File: src/rtl/bram_port_arbiter.sv
`default_nettype none
// ============================================================================
// Module      : bram_port_arbiter
// Description : Two-requester round-robin arbiter/sequencer for one BRAM port
//               with burst fairness and read-return routing.
// Revision    : 1.0 - initial release
// ============================================================================
module bram_port_arbiter #(
    parameter  int ADDR_W       = 16,
    parameter  int NB_COL       = 4,
    parameter  int COL_WIDTH    = 8,
    parameter  int READ_LATENCY = 2,
    parameter  int MAX_BURST    = 8,
    localparam int DATA_W       = NB_COL * COL_WIDTH
) (
    input  logic                  clk_i,
    input  logic                  rstn_i,
    input  logic [1:0]            req_i,
    input  logic [1:0]            we_i,
    input  logic [2*NB_COL-1:0]   be_i,
    input  logic [2*ADDR_W-1:0]   addr_i,
    input  logic [2*DATA_W-1:0]   wdata_i,
    output logic [1:0]            gnt_o,
    output logic [1:0]            rvalid_o,
    output logic [DATA_W-1:0]     rdata_o,
    output logic                  bram_en_o,
    output logic [NB_COL-1:0]     bram_we_o,
    output logic [ADDR_W-1:0]     bram_addr_o,
    output logic [DATA_W-1:0]     bram_din_o,
    output logic                  bram_regce_o,
    output logic                  bram_rst_o,
    input  logic [DATA_W-1:0]     bram_dout_i
);

    localparam int c_CNT_W = (MAX_BURST > 1) ? $clog2(MAX_BURST) : 1;

    typedef enum logic [1:0] {
        ST_IDLE = 2'd0,
        ST_OWN0 = 2'd1,
        ST_OWN1 = 2'd2
    } state_t;

    state_t               r_state;
    logic                 r_last_owner;
    logic [c_CNT_W-1:0]   r_burst_cnt;

    logic                 w_own_valid;
    logic                 w_owner;
    logic                 w_req_own;
    logic                 w_req_oth;
    logic                 w_beat;
    logic                 w_rd_beat;
    logic                 w_burst_done;
    logic                 w_we_own;
    logic [NB_COL-1:0]    w_be_own;
    logic [ADDR_W-1:0]    w_addr_own;
    logic [DATA_W-1:0]    w_din_own;
    state_t               w_oth_state;
    logic                 w_ret_vld;
    logic                 w_ret_id;

    assign w_own_valid  = (r_state == ST_OWN0) || (r_state == ST_OWN1);
    assign w_owner      = (r_state == ST_OWN1);
    assign w_req_own    = w_owner ? req_i[1] : req_i[0];
    assign w_req_oth    = w_owner ? req_i[0] : req_i[1];
    assign w_we_own     = w_owner ? we_i[1]  : we_i[0];
    assign w_be_own     = w_owner ? be_i[NB_COL +: NB_COL]    : be_i[0 +: NB_COL];
    assign w_addr_own   = w_owner ? addr_i[ADDR_W +: ADDR_W]  : addr_i[0 +: ADDR_W];
    assign w_din_own    = w_owner ? wdata_i[DATA_W +: DATA_W] : wdata_i[0 +: DATA_W];
    assign w_oth_state  = w_owner ? ST_OWN0 : ST_OWN1;
    assign w_beat       = w_own_valid & w_req_own;
    assign w_rd_beat    = w_beat & ~w_we_own;
    assign w_burst_done = (r_burst_cnt == c_CNT_W'(MAX_BURST - 1));

    // Grant is a combinational accept from the current owner only.
    assign gnt_o        = w_beat ? (w_owner ? 2'b10 : 2'b01) : 2'b00;
    assign bram_en_o    = w_beat;
    assign bram_we_o    = (w_beat & w_we_own) ? w_be_own : '0;
    assign bram_addr_o  = w_own_valid ? w_addr_own : '0;
    assign bram_din_o   = w_own_valid ? w_din_own  : '0;
    assign bram_rst_o   = 1'b0;

    always_ff @(posedge clk_i or negedge rstn_i) begin
        if (!rstn_i) begin
            r_state      <= ST_IDLE;
            r_last_owner <= 1'b1;
            r_burst_cnt  <= '0;
        end else begin
            case (r_state)
                ST_IDLE: begin
                    r_burst_cnt <= '0;
                    if (req_i[0] && req_i[1]) begin
                        r_state <= r_last_owner ? ST_OWN0 : ST_OWN1;
                    end else if (req_i[0]) begin
                        r_state <= ST_OWN0;
                    end else if (req_i[1]) begin
                        r_state <= ST_OWN1;
                    end
                end
                ST_OWN0, ST_OWN1: begin
                    if (!w_req_own) begin
                        // Owner went quiet: hand over (or idle) with one bubble.
                        r_burst_cnt  <= '0;
                        r_last_owner <= w_owner;
                        r_state      <= w_req_oth ? w_oth_state : ST_IDLE;
                    end else if (w_burst_done && w_req_oth) begin
                        r_burst_cnt  <= '0;
                        r_last_owner <= w_owner;
                        r_state      <= w_oth_state;
                    end else if (!w_burst_done) begin
                        r_burst_cnt  <= r_burst_cnt + 1'b1;
                    end
                end
                default: begin
                    r_state     <= ST_IDLE;
                    r_burst_cnt <= '0;
                end
            endcase
        end
    end

    // Read-return pipe mirrors the BRAM latency so each word is routed to its issuer.
    generate
        if (READ_LATENCY == 2) begin : g_rl2
            logic [1:0] r_pipe_vld;
            logic [1:0] r_pipe_id;

            always_ff @(posedge clk_i or negedge rstn_i) begin
                if (!rstn_i) begin
                    r_pipe_vld <= '0;
                    r_pipe_id  <= '0;
                end else begin
                    r_pipe_vld <= {r_pipe_vld[0], w_rd_beat};
                    r_pipe_id  <= {r_pipe_id[0], w_owner};
                end
            end

            assign w_ret_vld    = r_pipe_vld[1];
            assign w_ret_id     = r_pipe_id[1];
            assign bram_regce_o = r_pipe_vld[0];
        end else begin : g_rl1
            logic r_pipe_vld;
            logic r_pipe_id;

            always_ff @(posedge clk_i or negedge rstn_i) begin
                if (!rstn_i) begin
                    r_pipe_vld <= 1'b0;
                    r_pipe_id  <= 1'b0;
                end else begin
                    r_pipe_vld <= w_rd_beat;
                    r_pipe_id  <= w_owner;
                end
            end

            assign w_ret_vld    = r_pipe_vld;
            assign w_ret_id     = r_pipe_id;
            assign bram_regce_o = 1'b1;
        end
    endgenerate

    assign rvalid_o = w_ret_vld ? (w_ret_id ? 2'b10 : 2'b01) : 2'b00;
    assign rdata_o  = w_ret_vld ? bram_dout_i : '0;

endmodule
`default_nettype wire

File: config.mk
export PLATFORM = ihp-sg13g2
export DESIGN_NAME = bram_port_arbiter
export DESIGN_NICKNAME = d
export VERILOG_FILES = /design/src/rtl/bram_port_arbiter.sv
export SDC_FILE = /design/constraint.sdc
export NUM_CORES = 1
export LEC_CHECK = 0
export BUFFER_PORTS_ARGS = -buffer_cell sg13g2_buf_2
export CAP_MARGIN = 20
export CORE_ASPECT_RATIO = 1.25
export CORE_MARGIN = 24
export CORE_UTILIZATION = 30
export CTS_BUF_LIST = sg13g2_buf_2 sg13g2_buf_4 sg13g2_buf_8
export DETAILED_ROUTE_END_ITERATION = 6
export PLACE_DENSITY = 0.88
export SLEW_MARGIN = 20
export SYNTH_ARGS = -nofsm -noshare
export SYNTH_HDL_FRONTEND = slang
export SYNTH_SLANG_ARGS = --single-unit
export TNS_END_PERCENT = 5
File: constraint.sdc
create_clock -name clk_i -period 0.95 [get_ports clk_i]
set_clock_uncertainty 0.2 [all_clocks]
set_input_delay 0 -clock clk_i [delete_from_list [all_inputs] [get_ports clk_i]]
set_output_delay 0 -clock clk_i [all_outputs]
set_load 0.03 [all_outputs]
## Yosys cells after proc, flatten, opt, wreduce, memory -nomap -nowiden

Cells that the tools add are included.

- Latch bits: 0
- Register bits after elaboration: 10
- Memories kept: 0
- Output and inout port bits: 91
- Logic and storage cells: 53
- Memory bits (read-only): 0
- RAM bits: 0

- $lt $le $gt $ge: 0
- Mux-type cells: 29
- Eq/ne operators: 7
- Shift-type cells: 0
- Multipliers: 0
- Divide/modulo/power cells: 0
- Reduce and logical (&&, ||, !) cells: 7
- Bitwise operators: 4
- Add/sub/neg operators: 1

Operators with widths:

| kind | number |
|---|---|
| 32-bit two-way mux | 3 |
| 16-bit two-way mux | 2 |
| 2-bit two-way mux | 12 |
| 3-bit two-way mux | 4 |
| 4-bit two-way mux | 2 |
| 4-bit inequality test, second input constant | 2 |
| 1-bit two-way mux | 5 |
| 2-bit case mux with 2 select lines | 1 |
| 2-bit AND reduction | 2 |
| 3-bit by 1-bit adder with 3-bit output, second input constant | 1 |
| 1-bit AND | 3 |
| 3-bit equality test, second input constant | 1 |
| 3-bit inequality test, second input constant | 1 |
| 2-bit by 1-bit equality test with 1-bit output, second input constant | 1 |
| 2-bit equality test, second input constant | 1 |
| 1-bit logical AND | 2 |
| 2-bit zero test | 1 |
| 2-bit by 1-bit inequality test with 1-bit output, second input constant | 1 |
| 2-bit OR reduction | 1 |
| 1-bit logical OR | 1 |
| 1-bit inverter | 1 |

## Longest topological paths before layout

Gate-level depths: netlist of the first run.

- Depth after elaboration: 6
- Depth in mapped cells: 7

## Least setup slack after synthesis of the first run

OpenSTA, ideal clock, no wires.

- Kind: flip-flop to flip-flop
- Start: reg r_state[1]
- End: reg r_burst_cnt[1]
- Path slack: -0.085 ns
- Period minus slack after synthesis: 1.035 ns
- Required time: 0.630 ns
- Stages on the path, launching flop included: 7
- Data arrival time: 0.715 ns
- Setup time: 0.120 ns
- Buffers on the path: 1
- Cells stage by stage: dfrbpq_1 -> buf_16 -> nand2b_2 -> inv_4 -> a22oi_1 -> o21ai_1 -> nor2b_1

- Cells in the longest elaborated chain, start to end: 6
- Elaborated cells on any way between the ends: 10
- Those cells by class: 3 x eq/ne; 5 x mux; 2 x reduce/logical

Ends and longest elaborated chain:

| what | RTL line | source |
|---|---|---|
| from (decl) | 43 | `state_t r_state;` |
| from (signal assigned) | 93 | `r_state <= r_last_owner ? ST_OWN0 : ST_OWN1;` |
| from (signal assigned) | 105 | `r_state <= w_req_oth ? w_oth_state : ST_IDLE;` |
| from (signal assigned) | 109 | `r_state <= w_oth_state;` |
| 2-bit equality test | 63, 89 |  |
| 1-bit two-way mux | 65 | `assign w_req_oth = w_owner ? req_i[0] : req_i[1];` |
| 1-bit logical AND | 106 | `end else if (w_burst_done && w_req_oth) begin` |
| 3-bit two-way mux | 106 |  |
| 3-bit two-way mux | 101 | `if (!w_req_own) begin` |
| 3-bit two-way mux | 89 | `case (r_state)` |
| to (signal assigned) | 111 | `r_burst_cnt <= r_burst_cnt + 1'b1;` |
| to (decl) | 45 | `logic [c_CNT_W-1:0] r_burst_cnt;` |

Several ways; a longest one is shown, not always the timed one.
A chain may end at the register's enable or synchronous reset.

## Worst setup path after layout of the first run

- Start: reg r_state[0]
- End: out bram_addr_o[11]

- Cells in the longest elaborated chain, start to end: 3
- Elaborated cells on any way between the ends: 5
- Those cells by class: 2 x eq/ne; 2 x mux; 1 x reduce/logical

Ends and longest elaborated chain:

| what | RTL line | source |
|---|---|---|
| 2-bit equality test / 2-bit by 1-bit equality test with 1-bit output (equally long branches) | 62, 63 |  |
| 16-bit two-way mux / 1-bit logical OR (equally long branches) | 68, 62 |  |
| 16-bit two-way mux * | 79 | `assign bram_addr_o = w_own_valid ? w_addr_own : '0;` |
| to (decl) | 28 | `output logic [ADDR_W-1:0] bram_addr_o,` |

Mark *: on every way between the ends. The rest lies on a longest branch, timed or not.

==> summary.md, run 1 <==
| Metric | Value |
|---|---|
| Count of input and output buffers | `231` |
| Die area | `19000 sq um` |
| Clock buffer count from CTS | `3` |
| Setup_tns | `-12320 ps` |
| CTS tree | `done` |
| Endpoints failing setup | `62` |
| Most frequent cells in the layout | `189 x buf_2, 61 x buf_8, 51 x a22oi_1` |
| Post-synth top flop | `dfrbpq_1` |
| Area Growth Syn to Fin | `143%` |
| Slew headroom | `94.3%` |
| PD cells | `496 nW/um^2` |
| CTS clk-pin slew, worst paths | `50 ps` |
| Synthesized area per cell | `10.9 sq um` |
| Worst min path class | `register to register` |
| Status | `finished, violations left` |
| 1st-iter DRT viols | `348` |
| I/O pins | `233` |
| Max clock buf depth | `2` |
| Worst path max stage delay | `200 ps` |
| Core Area | `7580 sq um` |
| First-pass GRT wire length | `22200 microns` |
| Slew @ Worst Pin | `143 ps` |
| Initial DRT Pass Iterations | `6` |
| CP Max Fanout | `5` |
| Max-fanout violation count | `0` |
| Largest net degree at the start of global routing | `9` |
| Yosys cell types | `28` |
| RSZ-0062 raised after global routing | `yes` |
| Most used cell, CP | `buf_8` |
| Setup Crit Path Kind | `register to output pin` |
| Post-Synthesis Cell Area | `2420 sq um` |
| Die height | `148 microns` |
| CP endpoint kind | `output pin` |
| DR WL/cell | `34.6 microns` |
| Synth Register Bits | `10` |
| Tap cells | `0` |
| Pleak | `194 nW` |
| DRC viols | `0` |
| Buf+Inv Stages, Crit Path | `4` |
| Worst reg-to-reg setup slack | `-230 ps` |
| F_max | `838 MHz` |
| Die X | `128 microns` |
| Net Count, Synth | `363` |
| Dpl ws | `-103 ps` |
| H-tree Lvls | `1` |
| Startpoint type of the worst setup path | `register` |
| Row count | `25` |
| Finished Layout Cells | `486` |
| Min Clock Period, post-route | `1190 ps` |
| Final ANT Viol Nets | `0` |
| Via count | `2719` |
| Endpoints failing hold | `0` |
| GRT Overall Usage | `11.0%` |
| Worst Path Required | `750 ps` |
| Crit path arrival time | `990 ps` |
| CP max-delay cell | `dfrbpq_2` |
| Vias in the first global route | `2661` |
| Post-synthesis sequential area ratio | `20.3%` |
| Share of cells above drive strength 1 | `60.1%` |
| Clk root buf | `buf_4` |
| Max Transition Viols Final | `0` |
| Failing checks | `negative setup slack` |
| Number of warnings issued by yosys | `1` |
| Worst-skew pair later-pin latency | `170 ps` |
| Clk sinks | `10` |
| Peak VDD IR | `5.25 mV` |
| Number of max-cap violations | `0` |
| Power, Total | `2.92 mW` |
| # fillers | `301` |
| Top delay family on crit path | `buffers and inverters` |
| Fin crit share | `126%` |
| WL final | `16800 microns` |
| NumNets Final | `629` |
| Vias per cell | `5.59` |
| Detailed Place HPWL | `12600 microns` |
| Synthesized instance count | `221` |
| Antenna violations before repair | `0` |
| Diode count | `0` |
| Gr ovfl total | `0` |
| Starting Density | `31.9%` |
| Most common cell after layout, fill and taps aside | `buf_2` |
| Final worst-path setup slack | `-244 ps` |
| Cells along the critical path | `nor2b_2 > buf_8 > buf_8 > a22oi_1 > inv_1 > buf_8` |
| RePlAce Congestion | `0.641` |
| DP Cell Count | `467` |
[per-stage QoR]
step	cell area (sq um)	hold slack (ps)	utilization, %
2_1_floorplan	2430	-103	-
3_3_place_gp	4580	-8.16	60.5
3_5_place_dp	4580	-7.49	60.5
4_1_cts	5650	-13.9	74.6
5_1_grt	5880	12.1	77.6
6_report	5880	7.74	77.6
[final cells by class]
type | count | area (sq um) | share of cell area [%]
flip-flops and latches | 10 | 495 | 8.43
clock buffers | 4 | 52.6 | 0.896
inverters | 52 | 308 | 5.25
repair buffers | 281 | 3620 | 61.6
tie cells | 1 | 7.26 | 0.124
multi-input cells | 138 | 1390 | 23.7
[final timing paths]
path | depth (start not counted) | end | startpoint
setup / recovery | 6 | bram_addr_o[11] | r_state[0]
hold / removal | 0 | g_rl2.r_pipe_id[1] | g_rl2.r_pipe_id[0]
setup reg to reg | 6 | r_burst_cnt[1] | r_state[0]
hold reg to reg | 0 | g_rl2.r_pipe_id[1] | g_rl2.r_pipe_id[0]
max in group asynchronous | 3 | r_burst_cnt[0] | rstn_i
min in group asynchronous | 2 | g_rl2.r_pipe_id[1] | rstn_i
[state kept, by name, summed over array words and instances (netlist names)]
signal / count
g_rl2.r_pipe_id: 2
g_rl2.r_pipe_vld: 2
r_burst_cnt: 3
r_last_owner: 1
r_state: 2
[synthesized netlist by cell type (2+ instances only)]
cell	n	area, sq um
a21o_1	2	25.4
inv_1	51	278
nand3_1	3	27.2
nand2_1	12	87.1
buf_1	9	65.3
nor2b_1	5	45.4
nor2_1	4	29.0
buf_2	2	18.1
buf_4	5	72.6
and2_1	33	299
o21ai_1	6	54.4
buf_8	3	70.8
nor3_1	2	18.1
nand2b_1	3	27.2
a21oi_1	9	81.6
a22oi_1	51	553
dfrbpq_1	10	490
[report_power, final]
group / total [mW] / internal (mW) / switching (mW)
Sequential: 0.652 / 0.629 / 0.0226
Clock: 0.239 / 0.136 / 0.103
Combinational: 2.02 / 1.08 / 0.947
Total: 2.92 / 1.84 / 1.07
[layer usage]
layer   vias to the layer above  routed length [microns]  global-route usage, %
Metal3                      155                     7990                   18.3
Metal4                        0                     1480                   1.72
Metal2                     1295                     7350                   25.0
Metal1                     1269                        -                      -
Metal5                        -                        0                      0
[cell families after synthesis]
family / synth area share [%]
muxes: 0.751
other: 0.301
AOI/OAI and AO/OA: 30.2
buffers and inverters: 23.2
and+or+nand+nor: 24.6
DFF: 20.3
xor gates and xnor gates: 0.601
[timing repair]
item,4_1_cts,5_1_grt
gates resized for setup,125,42
hold endpoints to repair,11,0
gates cloned,0,0
setup buffers,9,1
setup endpoints to repair,86,96
pin swaps,7,23
hold buffers,5,0
[worst register-to-register path, stage by stage, from the launching register on]
cell	delay, ps
dfrbpq_2	200
nor2b_2	180
buf_2	130
buf_2	80
nand3_1	90
o21ai_1	50
nor2b_1	120
Power figures use the tool's default switching activity.
==> run 2: changes to the inputs <==
--- a/config.mk
+++ b/config.mk
@@ -12,6 +12,7 @@
 export CORE_UTILIZATION = 30
 export CTS_BUF_LIST = sg13g2_buf_2 sg13g2_buf_4 sg13g2_buf_8
 export DETAILED_ROUTE_END_ITERATION = 6
+export MAX_ROUTING_LAYER = Metal4
 export PLACE_DENSITY = 0.88
 export SLEW_MARGIN = 20
 export SYNTH_ARGS = -nofsm -noshare
==> run 2 against run 1 <==
Compared with the run above:
- the run still ends with negative setup slack unresolved
- worst hold slack worse by 1.0 ps
- largest power group unchanged
- maximum frequency hardly changed
- register-to-register slack hardly changed
- non-clock buffer count stayed put
- routed wire length is 0.30% higher
- final cell count stayed put
- highest routed layer unchanged
- worst setup slack better by 1.2 ps
- critical path type unchanged
- final area stayed put
==> summary.md, run 2 (synthesis gave the netlist of run 1 again) <==
| Metric | Value |
|---|---|
| Min Clock Period, post-route | `1190 ps` |
| NumNets Final | `629` |
| Crit path arrival time | `990 ps` |
| Placed cell areas | `4580 sq um` |
| Starting Density | `31.9%` |
| Via count | `2755` |
| Slew headroom | `94.3%` |
| Fin crit share | `126%` |
| PD cells | `496 nW/um^2` |
| Gr ovfl total | `0` |
| Peak VDD IR | `5.28 mV` |
| Dpl ws | `-103 ps` |
| Max Transition Viols Final | `0` |
| Die height | `148 microns` |
| Endpoints failing setup | `62` |
| Failing checks | `negative setup slack` |
| Worst reg-to-reg setup slack | `-230 ps` |
| Vias in the first global route | `2674` |
| Endpoints failing hold | `0` |
| Share of cells above drive strength 1 | `60.1%` |
| Final ANT Viol Nets | `0` |
| DR WL/cell | `34.7 microns` |
| Worst Path Required | `750 ps` |
| First-pass GRT wire length | `22200 microns` |
| Slew @ Worst Pin | `142 ps` |
| Die X | `128 microns` |
| Most common cell after layout, fill and taps aside | `buf_2` |
| CP endpoint kind | `output pin` |
| Max-fanout violation count | `0` |
| I/O pins | `233` |
| Number of max-cap violations | `0` |
| Final worst-path setup slack | `-243 ps` |
| CP max-delay cell | `dfrbpq_2` |
| Clk root buf | `buf_4` |
| H-tree Lvls | `1` |
| Clock buffer count from CTS | `3` |
| Tap cells | `0` |
| Startpoint type of the worst setup path | `register` |
| F_max | `839 MHz` |
| WL final | `16900 microns` |
| Core Area | `7580 sq um` |
| Largest net degree at the start of global routing | `9` |
| Clk sinks | `10` |
| Most frequent cells in the layout | `189 x buf_2, 61 x buf_8, 51 x a22oi_1` |
| Diode count | `0` |
| 1st-iter DRT viols | `281` |
| Worst-skew pair later-pin latency | `170 ps` |
| Detailed Place HPWL | `12600 microns` |
| DRC viols | `0` |
| Row count | `25` |
| Worst path max stage delay | `200 ps` |
| Initial DRT Pass Iterations | `5` |
| Area Growth Syn to Fin | `143%` |
| RePlAce Congestion | `0.808` |
| CTS tree | `done` |
| Setup_tns | `-12230 ps` |
| CP Max Fanout | `5` |
| Vias per cell | `5.67` |
| Die area | `19000 sq um` |
| Max reg flops | `3` |
| Count of input and output buffers | `231` |
| CTS clk-pin slew, worst paths | `40 ps` |
| Top delay family on crit path | `buffers and inverters` |
| Status | `finished, violations left` |
| Antenna violations before repair | `0` |
| Setup Crit Path Kind | `register to output pin` |
| Buf+Inv Stages, Crit Path | `4` |
| Design area | `5880 sq um` |
| Top reg by flops | `r_burst_cnt` |
| RSZ-0062 raised after global routing | `yes` |
| Worst min path class | `register to register` |
| GRT Overall Usage | `15.3%` |
| Max clock buf depth | `2` |
| Cells along the critical path | `nor2b_2 > buf_8 > buf_8 > a22oi_1 > inv_1 > buf_8` |
| Pleak | `194 nW` |
| Most used cell, CP | `buf_8` |
[run 2: cell counts in the layout (fill, tap and decap cells not counted)]
No cell type changed its count.
[run 2: worst register-to-register path, stage by stage, from the launching register on]
cell	delay [ps]
dfrbpq_2	200
nor2b_2	180
buf_2	130
buf_2	90
nand3_1	90
o21ai_1	50
nor2b_1	120
[run 2: layout make-up]
class                   count  area [sq um]
clock buffers               4          52.6
multi-input cells         138          1390
flip-flops and latches     10           495
fillers                   301          1700
tie cells                   1          7.26
inverters                  52           308
repair buffers            281          3620
[run 2: layer usage]
layer / part of all wire [%] / GRT usage, % / routed length, microns / up-vias
Metal1: - / - / - / 1267
Metal2: 45 / 24.9 / 7610 / 1333
Metal3: 48 / 18.3 / 8030 / 155
Metal4: 7.2 / 1.72 / 1220 / 0
Metal5: 0 / - / 0 / -
[run 2: where the power goes]
part / internal, mW / total [mW] / switching [mW]
combinational: 1.08 / 2.03 / 0.950
clock: 0.136 / 0.237 / 0.100
sequential: 0.629 / 0.652 / 0.0225
[run 2: per-stage QoR]
step                instances  power (mW)  hold slack (ps)  utilization, %
detailed placement        467        2.00            -7.49            60.5
global placement          467        1.97            -8.16            60.5
global route              486        3.02             12.1            77.6
floorplan                 221        1.43             -103               -
finish                    486        2.92             6.72            77.6
CTS                       485        2.75            -13.9            74.6
[run 2: final timing paths]
| path | cells past startpoint | startpoint | to |
|---|---|---|---|
| worst max register to register | 6 | r_state[0] | r_burst_cnt[1] |
| worst max-delay path | 6 | r_state[0] | bram_addr_o[11] |
| min in group asynchronous | 2 | rstn_i | g_rl2.r_pipe_id[1] |
| worst min register to register | 0 | g_rl2.r_pipe_id[0] | g_rl2.r_pipe_id[1] |
| worst min-delay path | 0 | g_rl2.r_pipe_id[0] | g_rl2.r_pipe_id[1] |
| max in group asynchronous | 3 | rstn_i | r_burst_cnt[0] |
[run 2: timing repair]
action                                 4_1_cts  5_1_grt
setup endpoints to repair                   86       96
setup buffers                                9        1
pin swaps                                    7       23
gates resized for setup                    125       42
endpoints found under the hold margin       11        0
hold buffers                                 5        0
==> run 3: changes to the inputs <==
--- a/config.mk
+++ b/config.mk
@@ -12,8 +12,7 @@
 export CORE_UTILIZATION = 30
 export CTS_BUF_LIST = sg13g2_buf_2 sg13g2_buf_4 sg13g2_buf_8
 export DETAILED_ROUTE_END_ITERATION = 6
-export MAX_ROUTING_LAYER = Metal4
-export PLACE_DENSITY = 0.88
+export PLACE_DENSITY = 0.76
 export SLEW_MARGIN = 20
 export SYNTH_ARGS = -nofsm -noshare
 export SYNTH_HDL_FRONTEND = slang
==> run 3 against run 2 <==
Compared with the run above:
- the run still ends with negative setup slack unresolved
- critical path type unchanged
- power increased by 1.1%
- routed wire length increased by 1.7%
- die area unchanged
- first-iteration DRC count increased by 7.1%
- critical endpoint is now bram_din_o[3]
- highest routed layer is now Metal5
- maximum frequency decreased by 3.8%
- clock power decreased by 4%
- sequential power about the same
- register-to-register slack about the same
==> summary.md, run 3 (synthesis gave the netlist of run 1 again) <==
| Metric | Value |
|---|---|
| RSZ-0062 raised after global routing | `yes` |
| Failing checks | `negative setup slack` |
| Worst Path Required | `750 ps` |
| Startpoint type of the worst setup path | `register` |
| Endpoints failing setup | `85` |
| CTS clk-pin slew, worst paths | `40 ps` |
| Crit path arrival time | `1040 ps` |
| Diode count | `0` |
| Comb power frac | `70.2%` |
| PD cells | `498 nW/um^2` |
| Clock buffer count from CTS | `3` |
| Number of max-cap violations | `0` |
| DR WL/cell | `35.1 microns` |
| H-tree Lvls | `1` |
| Int Pwr | `1.86 mW` |
| Tap cells | `0` |
| Row count | `25` |
| Top reg by flops | `r_burst_cnt` |
| Clk network pwr share | `7.7%` |
| Share of cells above drive strength 1 | `60.9%` |
| Cells along the critical path | `nand2b_2 > inv_4 > buf_8 > buf_8 > a22oi_1 > inv_2 > buf_8` |
| Max Transition Viols Final | `0` |
| Count of input and output buffers | `231` |
| Most frequent cells in the layout | `196 x buf_2, 61 x buf_8, 51 x a22oi_1` |
| NumNets Final | `632` |
| Pleak | `194 nW` |
| DRC viols | `0` |
| CP max-delay cell | `dfrbpq_2` |
| Final ANT Viol Nets | `0` |
| Switching Share | `37.0%` |
| Min Clock Period, post-route | `1240 ps` |
| Max-fanout violation count | `0` |
| WL Metal2 | `7320 microns` |
| Metal4 WL | `1060 microns` |
| F_max | `807 MHz` |
| Core Area | `7580 sq um` |
| P_sw | `1.09 mW` |
| CP endpoint kind | `output pin` |
| Slew @ Worst Pin | `175 ps` |
| Most used cell, CP | `buf_8` |
| Initial DRT Pass Iterations | `4` |
| DR WL Metal3 | `8770 microns` |
| Clk sinks | `10` |
| Finished Layout Cells | `489` |
| Vias in the first global route | `2693` |
| RePlAce Congestion | `0.654` |
| Max clock buf depth | `2` |
| Worst-skew pair later-pin latency | `170 ps` |
| Antenna violations before repair | `0` |
| Area Growth Syn to Fin | `145%` |
| WL final | `17200 microns` |
| DP Cell Count | `470` |
| Worst min path class | `primary input to register` |
| CP Max Fanout | `8` |
| Worst path max stage delay | `200 ps` |
| Power, Total | `2.95 mW` |
| # fillers | `291` |
| Status | `finished, violations left` |
| CTS tree | `done` |
| Most common cell after layout, fill and taps aside | `buf_2` |
| Gr ovfl total | `0` |
| Starting Density | `31.9%` |
| Fin crit share | `130%` |
| Slew headroom | `93.0%` |
| Peak VDD IR | `7.56 mV` |
| Max reg flops | `3` |
| Via count | `2742` |
| I/O pins | `233` |
| Largest net degree at the start of global routing | `9` |
| Final worst-path setup slack | `-290 ps` |
| Setup Crit Path Kind | `register to output pin` |
| First-pass GRT wire length | `22700 microns` |
| Vias per cell | `5.61` |
| Die height | `148 microns` |
| Seq pwr share | `22.1%` |
| Die area | `19000 sq um` |
| GRT Overall Usage | `11.3%` |
| Endpoints failing hold | `0` |
| Detailed Place HPWL | `12500 microns` |
| Die X | `128 microns` |
| Clk root buf | `buf_4` |
| 1st-iter DRT viols | `301` |
==> run 3: final timing paths <==
path | cells past startpoint | end | slack [ps] | start
min in group asynchronous | 2 | r_state[1] | 180 | rstn_i
worst min-delay path | 5 | r_burst_cnt[1] | 3 | req_i[0]
worst max register to register | 6 | r_burst_cnt[0] | -220 | r_state[0]
worst max-delay path | 7 | bram_din_o[3] | -290 | r_state[0]
worst min register to register | 0 | g_rl2.r_pipe_vld[1] | 10 | g_rl2.r_pipe_vld[0]
max in group asynchronous | 3 | r_burst_cnt[1] | 170 | rstn_i
==> run 3: power groups by stage <==
stage | logic (mW) | clock network (mW) | registers (mW)
after floorplan | 0.780 | 0 | 0.652
after global placement | 1.34 | 0 | 0.654
after detailed placement | 1.36 | 0 | 0.655
after CTS | 1.84 | 0.234 | 0.649
after global routing | 2.15 | 0.251 | 0.655
final | 2.07 | 0.227 | 0.650
==> run 3: stage by stage <==
step / util [%] / area, sq um / TNS [ps] / setup slack, ps / hold WS [ps]
floorplan: - / 2430 / -692 / -50.1 / -103
global placement: 61.3 / 4640 / -1320 / -60.6 / -17.1
detailed placement: 61.3 / 4640 / -3520 / -113 / -18.7
CTS: 74.2 / 5620 / -12350 / -229 / 3.83
global route: 78.1 / 5910 / -17430 / -315 / 21.5
finish: 78.1 / 5910 / -12900 / -290 / 2.86
==> run 3: layout make-up <==
cell class / instances / area, sq um / area share, %
Clock buffer: 4 / 52.6 / 0.890
Inverter: 52 / 318 / 5.37
Multi-Input combinational cell: 138 / 1390 / 23.4
Sequential cell: 10 / 494 / 8.34
Tie cell: 1 / 7.26 / 0.123
Timing Repair Buffer: 284 / 3660 / 61.8
==> run 3: critical path, delay by kind of cell (launching register included) <==
family                 cells  cell delay [ps]
AOI/OAI and AO/OA          1              150
buffers and inverters      5              420
and+or+nand+nor            1              100
DFF                        1              200
==> run 3: per-layer routing <==
metal   up-vias  track usage [%]  part of all wire (%)
Metal1     1270                -                     -
Metal3      175             20.2                    51
Metal4        4            0.558                   6.2
Metal2     1293             25.0                    43
Metal5        -                0                 0.076
==> run 3: repair_timing <==
| item | in CTS | in global routing |
|---|---|---|
| gates resized for setup | 118 | 45 |
| pin swaps | 23 | 15 |
| hold endpoints to repair | 16 | 0 |
| hold buffers | 6 | 0 |
| setup endpoints to repair | 89 | 93 |
| setup buffers | 6 | 3 |
